`config.mk`:
```
export PLATFORM = asap7
export DESIGN_NAME = layer_pass_scheduler
export DESIGN_NICKNAME = d
export VERILOG_FILES = /design/src/rtl/pass_sched_pkg.sv /design/src/rtl/tile_geom_calc.sv /design/src/rtl/layer_pass_scheduler.sv
export SDC_FILE = /design/constraint.sdc
export NUM_CORES = 2
export LEC_CHECK = 0
export BUFFER_PORTS_ARGS = -buffer_cell BUFx2_ASAP7_75t_R
export CAP_MARGIN = 40
export CELL_PAD_IN_SITES_DETAIL_PLACEMENT = 0
export CELL_PAD_IN_SITES_GLOBAL_PLACEMENT = 1
export CORE_AREA = 1.5 1.5 37.4 37.6
export CORNER = TC
export CTS_CLUSTER_DIAMETER = 40
export DETAILED_ROUTE_END_ITERATION = 10
export DIE_AREA = 0 0 38.9 39.1
export GPL_ROUTABILITY_DRIVEN = 0
export PLACE_DENSITY = 0.87
export SYNTH_ARGS = -nofsm -noshare
export SYNTH_HDL_FRONTEND = slang
export SYNTH_SLANG_ARGS = --single-unit
```
`constraint.sdc`:
```
# times in ps, capacitances in fF
create_clock -name clk -period 2090 [get_ports clk]
set_clock_uncertainty 15 [all_clocks]
set_input_delay 209 -clock clk [delete_from_list [all_inputs] [get_ports clk]]
set_output_delay 209 -clock clk [all_outputs]
set_load 10 [all_outputs]
```
`src/rtl/pass_sched_pkg.sv`:
```
// Shared types for the layer pass scheduler: FSM states, config field slices
// and the per-layer tile geometry record.
package pass_sched_pkg;

  typedef enum logic [2:0] {
    S_IDLE,
    S_CALC,
    S_ISSUE,
    S_WAIT,
    S_ADV,
    S_DONE
  } state_t;

  localparam int unsigned MP_T_LSB    = 0;
  localparam int unsigned MP_R_LSB    = 3;
  localparam int unsigned MP_Q_LSB    = 6;
  localparam int unsigned MP_P_LSB    = 9;
  localparam int unsigned MP_FIELD_W  = 3;

  localparam int unsigned SP1_S_LSB   = 20;
  localparam int unsigned SP1_R_LSB   = 22;
  localparam int unsigned SP1_FIELD_W = 2;

  // Tile counts are carried wide enough for any CNT_W up to 16.
  localparam int unsigned GEOM_N_W    = 17;

  typedef struct packed {
    logic [5:0]          pt;
    logic [5:0]          qr;
    logic [15:0]         fb;
    logic [16:0]         rs;
    logic [GEOM_N_W-1:0] n_oc;
    logic [GEOM_N_W-1:0] n_ic;
  } tile_geom_t;

endpackage

```
`src/rtl/tile_geom_calc.sv`:
```
// Combinational tile geometry for one layer: tile sizes, per-tile filter/record
// byte sizes and output/input channel tile counts.
module tile_geom_calc
  import pass_sched_pkg::*;
#(
  parameter int unsigned CNT_W = 10
) (
  input  logic [CNT_W-1:0] m,
  input  logic [CNT_W-1:0] c,
  input  logic [2:0]       p,
  input  logic [2:0]       q,
  input  logic [2:0]       r,
  input  logic [2:0]       t,
  input  logic [1:0]       kr,
  input  logic [1:0]       ks,
  output tile_geom_t       geom
);

  localparam int unsigned NW = CNT_W + 1;

  logic [5:0]    pt;
  logic [5:0]    qr;
  logic [15:0]   fb;
  logic [NW-1:0] pt_div;
  logic [NW-1:0] qr_div;
  logic [NW-1:0] n_oc_w;
  logic [NW-1:0] n_ic_w;

  always_comb begin
    pt = 6'(p) * 6'(t);
    qr = 6'(q) * 6'(r);
    fb = 16'(pt) * 16'(qr) * 16'(kr) * 16'(ks);
    // Zero tile sizes are flagged as config errors upstream; divide by 1 keeps this defined.
    pt_div = (pt == '0) ? NW'(1) : NW'(pt);
    qr_div = (qr == '0) ? NW'(1) : NW'(qr);
    n_oc_w = (NW'(m) + pt_div - NW'(1)) / pt_div;
    n_ic_w = (NW'(c) + qr_div - NW'(1)) / qr_div;

    geom      = '0;
    geom.pt   = pt;
    geom.qr   = qr;
    geom.fb   = fb;
    geom.rs   = 17'(fb) + 17'({pt, 2'b00});
    geom.n_oc = GEOM_N_W'(n_oc_w);
    geom.n_ic = GEOM_N_W'(n_ic_w);
  end

endmodule

```
`src/rtl/layer_pass_scheduler.sv`:
```
// Layer-level sequencer: tiles a layer into (oc, ic) passes and drives the pass controller.
// Optional wait-cycle performance counter enabled by `define PASS_PERF_CNT_EN.
module layer_pass_scheduler
  import pass_sched_pkg::*;
#(
  parameter int unsigned CNT_W  = 10,
  parameter int unsigned ADDR_W = 32
) (
  input  logic              clk,
  input  logic              rst,
  input  logic              start,
  input  logic [CNT_W-1:0]  layer_M,
  input  logic [CNT_W-1:0]  layer_C,
  input  logic [31:0]       op_config_in,
  input  logic [31:0]       mapping_param_in,
  input  logic [31:0]       shape_param1_in,
  input  logic [31:0]       shape_param2_in,
  input  logic [ADDR_W-1:0] filter_base,
  input  logic [ADDR_W-1:0] ifmap_base,
  input  logic [ADDR_W-1:0] ifmap_tile_stride,
  input  logic [ADDR_W-1:0] opsum_base,
  input  logic [ADDR_W-1:0] opsum_tile_stride,
  output logic [31:0]       pass_op_config,
  output logic [31:0]       pass_mapping_param,
  output logic [31:0]       pass_shape_param1,
  output logic [31:0]       pass_shape_param2,
  output logic              pass_bias_ipsum_sel,
  output logic [ADDR_W-1:0] pass_filter_baseaddr,
  output logic [ADDR_W-1:0] pass_ifmap_baseaddr,
  output logic [ADDR_W-1:0] pass_bias_baseaddr,
  output logic [ADDR_W-1:0] pass_opsum_baseaddr,
  input  logic              pass_done,
  output logic              busy,
  output logic              layer_done,
  output logic              cfg_err,
  output logic [31:0]       perf_wait_cycles
);

  state_t state, state_nxt;

  logic [CNT_W-1:0]    m_q, c_q, oc, ic;
  logic [31:1]         opcfg_q;
  logic [31:0]         map_q, sh1_q, sh2_q;
  logic [ADDR_W-1:0]   fbase_q, ibase_q, istride_q, obase_q, ostride_q;
  logic [ADDR_W-1:0]   fptr, iptr, optr;
  logic [15:0]         fb_q;
  logic [16:0]         rs_q;
  logic [GEOM_N_W-1:0] n_oc_q, n_ic_q;
  logic                cfg_err_q;
  logic                start_bit;
  logic                cfg_bad;
  logic                last_ic, last_oc;
  tile_geom_t          geom;

  tile_geom_calc #(.CNT_W(CNT_W)) u_geom (
    .m    (m_q),
    .c    (c_q),
    .p    (map_q[MP_P_LSB +: MP_FIELD_W]),
    .q    (map_q[MP_Q_LSB +: MP_FIELD_W]),
    .r    (map_q[MP_R_LSB +: MP_FIELD_W]),
    .t    (map_q[MP_T_LSB +: MP_FIELD_W]),
    .kr   (sh1_q[SP1_R_LSB +: SP1_FIELD_W]),
    .ks   (sh1_q[SP1_S_LSB +: SP1_FIELD_W]),
    .geom (geom)
  );

  // pt == 0 iff p or t is 0, likewise qr for q and r.
  assign cfg_bad = (m_q == '0) || (c_q == '0) || (geom.pt == '0) || (geom.qr == '0) ||
                   (sh1_q[SP1_R_LSB +: SP1_FIELD_W] == '0) ||
                   (sh1_q[SP1_S_LSB +: SP1_FIELD_W] == '0);

  assign last_ic = (GEOM_N_W'(ic) + GEOM_N_W'(1)) == n_ic_q;
  assign last_oc = (GEOM_N_W'(oc) + GEOM_N_W'(1)) == n_oc_q;

  always_ff @(posedge clk) begin
    if (rst) state <= S_IDLE;
    else     state <= state_nxt;
  end

  always_comb begin
    state_nxt = state;
    unique case (state)
      S_IDLE:  if (start) state_nxt = S_CALC;
      S_CALC:  state_nxt = cfg_bad ? S_DONE : S_ISSUE;
      S_ISSUE: state_nxt = S_WAIT;
      S_WAIT:  if (pass_done) state_nxt = S_ADV;
      S_ADV:   state_nxt = (last_ic && last_oc) ? S_DONE : S_ISSUE;
      S_DONE:  state_nxt = S_IDLE;
      default: state_nxt = S_IDLE;
    endcase
  end

  always_comb begin
    busy       = (state != S_IDLE);
    layer_done = (state == S_DONE);
    start_bit  = (state == S_ISSUE);
  end

  always_ff @(posedge clk) begin
    if (rst) begin
      m_q       <= '0;
      c_q       <= '0;
      opcfg_q   <= '0;
      map_q     <= '0;
      sh1_q     <= '0;
      sh2_q     <= '0;
      fbase_q   <= '0;
      ibase_q   <= '0;
      istride_q <= '0;
      obase_q   <= '0;
      ostride_q <= '0;
      fptr      <= '0;
      iptr      <= '0;
      optr      <= '0;
      oc        <= '0;
      ic        <= '0;
      fb_q      <= '0;
      rs_q      <= '0;
      n_oc_q    <= '0;
      n_ic_q    <= '0;
      cfg_err_q <= 1'b0;
    end else begin
      unique case (state)
        S_IDLE: if (start) begin
          m_q       <= layer_M;
          c_q       <= layer_C;
          opcfg_q   <= op_config_in[31:1];
          map_q     <= mapping_param_in;
          sh1_q     <= shape_param1_in;
          sh2_q     <= shape_param2_in;
          fbase_q   <= filter_base;
          ibase_q   <= ifmap_base;
          istride_q <= ifmap_tile_stride;
          obase_q   <= opsum_base;
          ostride_q <= opsum_tile_stride;
          cfg_err_q <= 1'b0;
        end
        S_CALC: begin
          fb_q   <= geom.fb;
          rs_q   <= geom.rs;
          n_oc_q <= geom.n_oc;
          n_ic_q <= geom.n_ic;
          if (cfg_bad) begin
            cfg_err_q <= 1'b1;
          end else begin
            oc   <= '0;
            ic   <= '0;
            fptr <= fbase_q;
            iptr <= ibase_q;
            optr <= obase_q;
          end
        end
        S_ADV: begin
          fptr <= fptr + ADDR_W'(rs_q);
          if (last_ic) begin
            ic   <= '0;
            iptr <= ibase_q;
            if (!last_oc) begin
              oc   <= oc + CNT_W'(1);
              optr <= optr + ostride_q;
            end
          end else begin
            ic   <= ic + CNT_W'(1);
            iptr <= iptr + istride_q;
          end
        end
        default: ;
      endcase
    end
  end

  // Pointers only move on the ADV->ISSUE edge, so the pass outputs are stable through WAIT.
  assign pass_op_config       = {opcfg_q, start_bit};
  assign pass_mapping_param   = map_q;
  assign pass_shape_param1    = sh1_q;
  assign pass_shape_param2    = sh2_q;
  assign pass_bias_ipsum_sel  = busy && (ic == '0);
  assign pass_filter_baseaddr = fptr;
  assign pass_bias_baseaddr   = fptr + ADDR_W'(fb_q);
  assign pass_ifmap_baseaddr  = iptr;
  assign pass_opsum_baseaddr  = optr;
  assign cfg_err              = cfg_err_q;

`ifdef PASS_PERF_CNT_EN
  logic [31:0] perf_q;

  always_ff @(posedge clk) begin
    if (rst)                                 perf_q <= '0;
    else if (state == S_IDLE && start)       perf_q <= '0;
    else if (state == S_WAIT && perf_q != '1) perf_q <= perf_q + 32'd1;
  end

  assign perf_wait_cycles = perf_q;
`else
  assign perf_wait_cycles = '0;
`endif

endmodule
```
`asap7_excerpts/config.mk`:
```
# Excerpt of asap7/config.mk
# A value set with ?= is a default, which the design's own settings replace.
export DONT_USE_CELLS          = *x1p*_ASAP7* *xp*_ASAP7*
export DONT_USE_CELLS          += SDF* ICG*
export MIN_ROUTING_LAYER       ?= M2
export MIN_CLK_ROUTING_LAYER   ?= M4
export MAX_ROUTING_LAYER       ?= M7
```
`asap7_excerpts/tech.lef`:
```
# Excerpt of asap7/lef/asap7_tech_1x_201209.lef
LAYER M1
  TYPE ROUTING ;
  DIRECTION VERTICAL ;
  PITCH 0.036 ;
  WIDTH 0.018 ;
END M1
LAYER M2
  TYPE ROUTING ;
  DIRECTION HORIZONTAL ;
  WIDTH 0.018 ;
  PITCH 0.045 0.036 ;
END M2
LAYER M3
  TYPE ROUTING ;
  DIRECTION VERTICAL ;
  PITCH 0.036 ;
  WIDTH 0.018 ;
END M3
LAYER M4
  TYPE ROUTING ;
  DIRECTION HORIZONTAL ;
  PITCH 0.048 ;
  WIDTH 0.024 ;
END M4
LAYER M5
  TYPE ROUTING ;
  DIRECTION VERTICAL ;
  PITCH 0.048 ;
  WIDTH 0.024 ;
END M5
LAYER M6
  TYPE ROUTING ;
  DIRECTION HORIZONTAL ;
  PITCH 0.064 ;
  WIDTH 0.032 ;
END M6
LAYER M7
  TYPE ROUTING ;
  DIRECTION VERTICAL ;
  PITCH 0.064 ;
  WIDTH 0.032 ;
  TYPE ROUTING ;
  DIRECTION VERTICAL ;
END M7
# Excerpt of asap7/lef/asap7sc7p5t_28_R_1x_220121a.lef
SITE asap7sc7p5t
  CLASS CORE ;
  SIZE 0.054 BY 0.270 ;
END asap7sc7p5t
```
`asap7_excerpts/setRC.tcl`:
```
# Excerpt of asap7/setRC.tcl
# kohm/um and fF/um, for estimates until the routed wires are extracted.
set_layer_rc -layer M2 -resistance 4.62311E-02 -capacitance 1.84542E-01
set_layer_rc -layer M3 -resistance 3.63251E-02 -capacitance 1.53955E-01
set_layer_rc -layer M4 -resistance 2.03083E-02 -capacitance 1.89434E-01
set_layer_rc -layer M5 -resistance 1.93005E-02 -capacitance 1.71593E-01
set_layer_rc -layer M6 -resistance 1.18619E-02 -capacitance 1.76146E-01
set_layer_rc -layer M7 -resistance 1.25311E-02 -capacitance 1.47030E-01
set_wire_rc -signal -resistance 3.23151E-02 -capacitance 1.73323E-01
set_wire_rc -clock -resistance 5.13971E-02 -capacitance 1.44549E-01
```
`asap7_excerpts/cells.lib`:
```
/* Parts of the Liberty data used for synthesis and timing (excerpt, values as in the source). It
   holds, for a selection of cell families, the type with the most total area after synthesis. It
   also covers part of the worst setup path after synthesis. Some of that path's arcs have their
   delay table, with only the index points near the path's slews and loads. Where several tables fit
   an arc's edges, the slowest sets its delay; tables that set no delay on this path are left out.
   The other tables are samples, cut to their first index points. Units and nominal conditions, the
   same in each file, are given once. Other cells, attributes and tables are omitted. */
/* asap7/lib/NLDM/asap7sc7p5t_AO_RVT_TT_nldm_211120.lib.gz */
library (asap7sc7p5t_AO_RVT_TT_nldm_211120) {
  delay_model : table_lookup;
  capacitive_load_unit (1,ff);
  leakage_power_unit : "1pW";
  time_unit : "1ps";
  voltage_unit : "1V";
  input_threshold_pct_fall : 50;
  input_threshold_pct_rise : 50;
  nom_temperature : 25;
  nom_voltage : 0.7;
  output_threshold_pct_fall : 50;
  output_threshold_pct_rise : 50;
  slew_lower_threshold_pct_fall : 10;
  slew_lower_threshold_pct_rise : 10;
  slew_upper_threshold_pct_fall : 90;
  slew_upper_threshold_pct_rise : 90;
  operating_conditions (PVT_0P7V_25C) {
    process : 1;
    temperature : 25;
    voltage : 0.7;
  }
  lu_table_template (delay_template_7x7_x1) {
    variable_1 : input_net_transition;
    variable_2 : total_output_net_capacitance;
  }
  cell (AO21x1_ASAP7_75t_R) {
    area : 0.08748;
    leakage_power () {
      value : 121.333;
    }
    pin (Y) {
      direction : output;
      function : "(A1 * A2) + (B)";
    }
    pin (A1) {
      direction : input;
      capacitance : 0.556025;
    }
    pin (A2) {
      direction : input;
      capacitance : 0.57002;
    }
    pin (B) {
      direction : input;
      capacitance : 0.570737;
    }
  }
  cell (AO21x2_ASAP7_75t_R) {
    area : 0.10206;
    pin (Y) {
      direction : output;
      function : "(A1 * A2) + (B)";
      timing () {
        related_pin : "B";
        timing_sense : positive_unate;
        timing_type : combinational;
        when : "(!A1 * A2)";
        cell_fall (delay_template_7x7_x1) {
          index_1 ("5, 10, 20");
          index_2 ("1.44, 2.88, 5.76");
          values ( \
            "25.3696, 28.8538, 34.6081", \
            "26.6295, 30.1124, 35.8648", \
            "29.1894, 32.6963, 38.4512" \
          );
        }
      }
    }
    pin (A1) {
      direction : input;
      capacitance : 0.556339;
    }
    pin (A2) {
      direction : input;
      capacitance : 0.5718;
    }
    pin (B) {
      direction : input;
      capacitance : 0.572446;
    }
  }
}
/* asap7/lib/NLDM/asap7sc7p5t_OA_RVT_TT_nldm_211120.lib.gz */
library (asap7sc7p5t_OA_RVT_TT_nldm_211120) {
  lu_table_template (delay_template_7x7_x1) {
    variable_1 : input_net_transition;
    variable_2 : total_output_net_capacitance;
  }
  power_lut_template (power_template_7x7_x1) {
    variable_1 : input_transition_time;
    variable_2 : total_output_net_capacitance;
  }
  cell (OA211x2_ASAP7_75t_R) {
    area : 0.11664;
    leakage_power () {
      value : 158.446;
    }
    pin (Y) {
      direction : output;
      function : "(A1 * B * C) + (A2 * B * C)";
      timing () {
        related_pin : "C";
        timing_sense : positive_unate;
        timing_type : combinational;
        when : "(A1 * A2 * B)";
        cell_fall (delay_template_7x7_x1) {
          index_1 ("20, 40, 80");
          index_2 ("1.44, 2.88");
          values ( \
            "42.104, 46.1781", \
            "49.774, 53.8421", \
            "64.0913, 68.2256" \
          );
        }
      }
      internal_power () {
        related_pin : "C";
        when : "(!A1 * A2 * B)";
        rise_power (power_template_7x7_x1) {
          index_1 ("5, 10, 20");
          index_2 ("1.44, 2.88, 5.76");
          values ( \
            "0.182451, 0.188444, 0.196101", \
            "0.18054, 0.186668, 0.194851", \
            "0.179179, 0.184837, 0.192528" \
          );
        }
      }
    }
    pin (A1) {
      direction : input;
      capacitance : 0.488092;
    }
    pin (A2) {
      direction : input;
      capacitance : 0.516908;
    }
    pin (B) {
      direction : input;
      capacitance : 0.393812;
    }
    pin (C) {
      direction : input;
      capacitance : 0.404454;
    }
  }
}
/* asap7/lib/NLDM/asap7sc7p5t_SEQ_RVT_TT_nldm_220123.lib */
library (asap7sc7p5t_SEQ_RVT_TT_nldm_220123) {
  lu_table_template (delay_template_7x7) {
    variable_1 : input_net_transition;
    variable_2 : total_output_net_capacitance;
  }
  power_lut_template (passive_power_template_7x1) {
    variable_1 : input_transition_time;
  }
  cell (DFFHQNx1_ASAP7_75t_R) {
    area : 0.2916;
    leakage_power () {
      value : 229.737;
    }
    pin (QN) {
      direction : output;
      function : "IQN";
      timing () {
        related_pin : "CLK";
        timing_sense : non_unate;
        timing_type : rising_edge;
        cell_rise (delay_template_7x7) {
          index_1 ("5, 10");
          index_2 ("2.88, 5.76");
          values ( \
            "59.6949, 73.0025", \
            "61.4278, 74.7336" \
          );
        }
      }
    }
    pin (CLK) {
      direction : input;
      capacitance : 0.474736;
      internal_power () {
        when : "(!D * !QN)";
        fall_power (passive_power_template_7x1) {
          index_1 ("5, 10");
          values ( \
            "0.573837, 0.570405" \
          );
        }
      }
    }
    pin (D) {
      direction : input;
      capacitance : 0.558822;
    }
    ff (IQN,IQNN) {
      clocked_on : "CLK";
      next_state : "!D";
    }
  }
}
/* asap7/lib/NLDM/asap7sc7p5t_SIMPLE_RVT_TT_nldm_211120.lib.gz */
library (asap7sc7p5t_SIMPLE_RVT_TT_nldm_211120) {
  lu_table_template (delay_template_7x7_x1) {
    variable_1 : input_net_transition;
    variable_2 : total_output_net_capacitance;
  }
  cell (AND4x1_ASAP7_75t_R) {
    area : 0.10206;
    pin (Y) {
      direction : output;
      function : "(A * B * C * D)";
      timing () {
        related_pin : "B";
        timing_sense : positive_unate;
        timing_type : combinational;
        cell_rise (delay_template_7x7_x1) {
          index_1 ("10, 20");
          index_2 ("1.44, 2.88, 5.76, 11.52");
          values ( \
            "33.2194, 40.2012, 52.5087, 75.6358", \
            "35.3909, 42.3627, 54.6418, 77.7874" \
          );
        }
      }
    }
    pin (A) {
      direction : input;
      capacitance : 0.59462;
    }
    pin (B) {
      direction : input;
      capacitance : 0.552521;
    }
    pin (C) {
      direction : input;
      capacitance : 0.549304;
    }
    pin (D) {
      direction : input;
      capacitance : 0.567779;
    }
  }
  cell (MAJx2_ASAP7_75t_R) {
    area : 0.13122;
    pin (Y) {
      direction : output;
      function : "(A * B) + (A * C) + (B * C)";
      timing () {
        related_pin : "A";
        timing_sense : positive_unate;
        timing_type : combinational;
        when : "(!B * C)";
        cell_rise (delay_template_7x7_x1) {
          index_1 ("40, 80, 160");
          index_2 ("1.44, 2.88");
          values ( \
            "32.4749, 36.237", \
            "40.2541, 43.9764", \
            "50.8116, 54.8214" \
          );
        }
      }
    }
    pin (A) {
      direction : input;
      capacitance : 0.597618;
    }
    pin (B) {
      direction : input;
      capacitance : 1.12771;
    }
    pin (C) {
      direction : input;
      capacitance : 0.95901;
    }
  }
  cell (NAND2x1_ASAP7_75t_R) {
    area : 0.08748;
    leakage_power () {
      value : 91.2355;
    }
    pin (Y) {
      direction : output;
      function : "(!A) + (!B)";
    }
    pin (A) {
      direction : input;
      capacitance : 0.990183;
    }
    pin (B) {
      direction : input;
      capacitance : 0.990331;
    }
  }
  cell (OR2x2_ASAP7_75t_R) {
    area : 0.08748;
    pin (Y) {
      direction : output;
      function : "(A) + (B)";
      timing () {
        related_pin : "B";
        timing_sense : positive_unate;
        timing_type : combinational;
        cell_fall (delay_template_7x7_x1) {
          index_1 ("10, 20");
          index_2 ("1.44, 2.88");
          values ( \
            "24.0987, 27.5225", \
            "27.3217, 30.7461" \
          );
        }
      }
    }
    pin (A) {
      direction : input;
      capacitance : 0.506717;
    }
    pin (B) {
      direction : input;
      capacitance : 0.520764;
    }
  }
  cell (XNOR2x2_ASAP7_75t_R) {
    area : 0.16038;
    leakage_power () {
      value : 236.537;
    }
    pin (Y) {
      direction : output;
      function : "(A * B) + (!A * !B)";
    }
    pin (A) {
      direction : input;
      capacitance : 0.972655;
    }
    pin (B) {
      direction : input;
      capacitance : 0.940348;
    }
  }
}
```
# Use of the excerpt's cells after synthesis
# lib_cell n area_um2
set synth_cell_usage {}
lappend synth_cell_usage {DFFHQNx1 474 138.218}
lappend synth_cell_usage {OA211x2 409 47.706}
lappend synth_cell_usage {XNOR2x2 246 39.453}
lappend synth_cell_usage {AO21x1 356 31.143}
lappend synth_cell_usage {NAND2x1 316 27.644}
lappend synth_cell_usage {MAJx2 178 23.357}
lappend synth_cell_usage {OR2x2 81 7.086}
lappend synth_cell_usage {AND4x1 34 3.470}
lappend synth_cell_usage {AO21x2 9 0.919}
lappend synth_cell_usage {{types not in the excerpt (45)} 1969 191.260}
lappend synth_cell_usage {{all cells} 4072 510.256}

# Worst setup path after synthesis, arc by arc
# No wires, ideal clock.
dict set report synth_launch {
  kind {register -> register}
  launch_clk_at_ps 0.0
}
# lib_cell pins edge_in_out input_transition_ps fanout load_fF cell_delay_ps t_out_ps
set synth_arcs {}
lappend synth_arcs {DFFHQNx1 {CLK to QN} {rise to rise} 0.0 6 3.90 62.7 62.7}
lappend synth_arcs {INVx1 {A to Y} {rise to fall} 45.5 3 10.97 53.8 116.5}
lappend synth_arcs {OA211x2 {C to Y} {fall to fall} 78.0 1 1.00 62.1 178.6}
lappend synth_arcs {NOR2x1 {A to Y} {fall to rise} 15.4 1 2.00 17.6 196.2}
lappend synth_arcs {FAx1 {B to SN} {rise to fall} 22.9 7 5.80 137.4 333.6}
lappend synth_arcs {OR3x1 {A to Y} {fall to fall} 113.5 6 4.44 64.0 397.6}
lappend synth_arcs {AO21x1 {B to Y} {fall to fall} 38.0 5 3.01 37.4 435.1}
lappend synth_arcs {OA21x2 {A1 to Y} {fall to fall} 24.9 1 0.53 26.6 461.7}
lappend synth_arcs {BUFx2 {A to Y} {fall to fall} 8.5 3 2.89 22.7 484.4}
lappend synth_arcs {FAx1 {CI to CON} {fall to rise} 14.4 3 2.07 32.3 516.6}
lappend synth_arcs {INVx1 {A to Y} {rise to fall} 55.9 1 0.82 15.6 532.3}
lappend synth_arcs {AOI211x1 {A1 to Y} {fall to rise} 17.6 3 2.30 25.5 557.8}
lappend synth_arcs {{[42 not listed]} n/a n/a n/a n/a n/a n/a n/a}
lappend synth_arcs {OR5x1 {E to Y} {rise to rise} 20.3 3 1.49 28.0 1762.9}
lappend synth_arcs {AND4x1 {B to Y} {rise to rise} 17.9 5 3.24 43.4 1806.4}
lappend synth_arcs {AND2x2 {B to Y} {rise to rise} 35.9 1 0.94 26.9 1833.3}
lappend synth_arcs {XNOR2x2 {B to Y} {rise to fall} 10.5 2 3.00 39.6 1872.9}
lappend synth_arcs {FAx1 {B to CON} {fall to rise} 18.3 2 1.57 31.5 1904.4}
lappend synth_arcs {MAJx2 {A to Y} {rise to rise} 51.6 1 0.96 33.5 1937.9}
lappend synth_arcs {MAJx2 {C to Y} {rise to rise} 11.9 1 0.94 23.6 1961.4}
lappend synth_arcs {XNOR2x2 {B to Y} {rise to fall} 11.6 2 1.53 36.3 1997.7}
lappend synth_arcs {OR2x2 {B to Y} {fall to fall} 12.3 1 0.52 22.7 2020.3}
lappend synth_arcs {OA211x2 {A2 to Y} {fall to fall} 8.3 2 1.04 31.3 2051.7}
lappend synth_arcs {AO32x1 {A1 to Y} {fall to fall} 14.2 1 0.57 28.3 2079.9}
lappend synth_arcs {AO21x2 {B to Y} {fall to fall} 11.0 1 0.56 24.7 2104.7}
dict set report synth_path_end {
  arrival_time_ps 2104.7
  required_ps 2069.3
  path_slack_ps -35.4
}

==> flow_summary.json <==
{
  "viasPerCell": 8.23,
  "worstHoldPathType": "reg -> reg",
  "max_freq_mhz": 495,
  "grt_max_degree": 185,
  "clk_latency_ps": 111,
  "startpoint": "pass_mapping_param[1]$_SDFFE_PP0P_",
  "grt_most_used_layer": "M2",
  "crit_path_end_kind": "flip-flop",
  "setup_viol": 0,
  "h-tree-depth": 1,
  "numPortBuffers": 570,
  "crit_family": "compound AO/OA/AOI/OAI gates",
  "period_needed_ps": 2022,
  "min_from": "pass_opsum_baseaddr[7]$_SDFFE_PP0P_",
  "min_period_over_period": 0.967,
  "vias": 39400,
  "hold_buffers": 0,
  "grt_use_total": 0.0990,
  "die_w_um": 38.9,
  "synth_most_common_cell": "DFFHQNx1",
  "synth_common_cells": "DFFHQNx1, INVx1, OA211x2",
  "ys.flop_type": "DFFHQNx1",
  "path_class": "reg -> reg",
  "cts_buffers": 28,
  "synthCells": 4072,
  "cts_root_buf": "BUFx8",
  "syn_area_per_cell_um2": 0.125,
  "die_y_um": 39.1,
  "cts.sinks": 474,
  "synth_top_area_share": 0.271,
  "io_pins": 604,
  "fp-row-count": 133,
  "routed_wl_um": 13200,
  "path_max_fanout": 12,
  "async_flop_share": 0,
  "core-area_um2": 1290,
  "m2_usage": 0.232,
  "diodes": 0,
  "cts.clk_slew.worst_paths_ps": 20,
  "hold_viol": 0,
  "final_antenna_net_count": 0,
  "arrival_ps": 2106,
  "cpPeakStageDelay_ps": 69,
  "first_pass_iters": 4,
  "grt_pass1_vias": 34600,
  "worst_ep_required_time_ps": 2175,
  "dieArea_um2": 1520,
  "grt_pass1_wl_um": 19600,
  "yosys-top-cells-area": "DFFHQNx1, OA211x2, XNOR2x2",
  "start_kind": "flip-flop",
  "status": "finished, violations left",
  "slew_headroom": -0.156,
  "drive_above_1_share": 0.458,
  "fin_nets": 4801,
  "ys_types": 54,
  "area_growth_pct": 9.52,
  "path_common_cell": "FAx1",
  "wl_per_cell_um": 2.76,
  "tightest_slew_ps": 370,
  "grtUsagem4": 0.0424,
  "setup-tns-final_ps": 0,
  "gr-usage-m3": 0.183,
  "rsz0062_at_grt": "no",
  "yosysTopAreaCell": "DFFHQNx1",
  "cts_tree": "built",
  "hpwlAfterDp_um": 9760,
  "drv_slew": 72,
  "violations": "max-slew violations",
  "cts.path.max_buffers": 3,
  "syn_area_um2": 510,
  "synth-seq-cells": 474,
  "remaining_drc_errors": 0,
  "start_util": 0.396,
  "slowest_stage": "DFFHQNx1",
  "r2r-start": "pass_mapping_param[1]$_SDFFE_PP0P_",
  "yosysWarnings": 1,
  "grt_overflow_total": 0,
  "synth-seq-area-share": 0.271,
  "critPathBufInv": 4,
  "maxCapViolCount": 0,
  "drt_iter0_markers": 1174
}
cell type report:
type | instances | area (um^2)
multi-input cells | 2846 | 328
inverters | 419 | 18.5
tie cells | 32 | 1.40
clock inverters | 9 | 1.90
well taps | 333 | 9.71
flip-flops and latches | 474 | 138
clock buffers | 43 | 11.3
fillers | 6206 | 729
repair buffers | 629 | 49.3
placed cells by master, fill, tap and decap left out, types with 9 or more instances in the layout:
cell      Yosys  layout
AO21x1      356     353
OA31x2       15      15
OR3x1       121     120
OR2x2        81      81
AOI21x1      85      85
INVx1       417     412
BUFx16f       0      28
AO22x1       16      16
BUFx3         8      47
OAI22x1       9       9
XNOR2x2     246     246
AND3x1       87      87
NAND2x1     316     316
OR5x1        16      16
NOR2x1      128     128
AO221x1      58      58
AO21x2        9      12
OAI21x1      55      55
FAx1         59      59
AO32x1       24      24
OR4x1        36      36
OA22x2       13      13
AND4x1       34      33
AND5x1       12      12
XOR2x2       69      69
XNOR2x1       9       9
NOR3x1       15      15
OA21x2      124     124
AO31x2       16      16
OA211x2     409     409
AOI211x1     38      38
DFFHQNx1    474     474
NAND3x1      12      12
TIELOx1       1      32
MAJx2       178     178
BUFx2       311     571
AND2x2      134     134
AO211x2      15      15
cell families after synthesis:
group | count (synthesis) | synth area share
fa+ha+maj | 237 | 0.0694
simple gates | 1006 | 0.181
xor+xnor | 324 | 0.102
flops | 474 | 0.271
buf+inv | 751 | 0.0855
other cells | 1 | 0.0000857
compound gates | 1279 | 0.291
path summary, 6_finish.rpt:
path	endpoint	slack, ps	cells past startpoint
worst max register to register	n_oc_q[0]$_SDFFE_PP0P_	68	58
worst max-delay path	n_oc_q[0]$_SDFFE_PP0P_	68	58
worst min-delay path	pass_opsum_baseaddr[7]$_SDFFE_PP0P_	44	1
worst min register to register	pass_opsum_baseaddr[7]$_SDFFE_PP0P_	44	1
registers in the layout, summed over array words and instances, names as in the netlist:
signal,count
pass_ifmap_baseaddr,32
ic,10
n_ic_q,10
pass_shape_param2,32
ostride_q,32
opcfg_q,31
state,3
cfg_err,1
rs_q,12
oc,10
fbase_q,32
c_q,10
pass_shape_param1,32
n_oc_q,10
pass_opsum_baseaddr,32
pass_filter_baseaddr,32
istride_q,32
m_q,10
fb_q,15
ibase_q,32
pass_mapping_param,32
obase_q,32
metal layers:
layer | routed length (um) | up-vias
M3 | 5770 | 2682
M2 | 4960 | 21500
M5 | 727 | 8
M6 | 4 | 0
M7 | 0 | -
M4 | 1750 | 488
M1 | - | 14700
timing repair:
| item | CTS | global route |
|---|---|---|
| resized for setup | 0 | 2 |
| pin swaps | 1 | 2 |
| setup endpoints to repair | 1 | 1 |
| setup buffers | 1 | 5 |
through the flow:
step	instance area [um^2]	std cells	hold slack, ps	worst slack, ps	utilization
global placement	542	4719	43.0	19.8	0.421
detailed placement	545	4726	42.8	0.366	0.423
finish	559	4785	44.1	68.1	0.434
global route	559	4785	47.0	2.08	0.434
CTS	558	4779	42.9	24.3	0.433
floorplan	512	4103	41.4	0.230	-
Power is left out: the tool's default activity adds up to more than one toggle a clock period on the data nets, which glitch-free logic cannot reach.
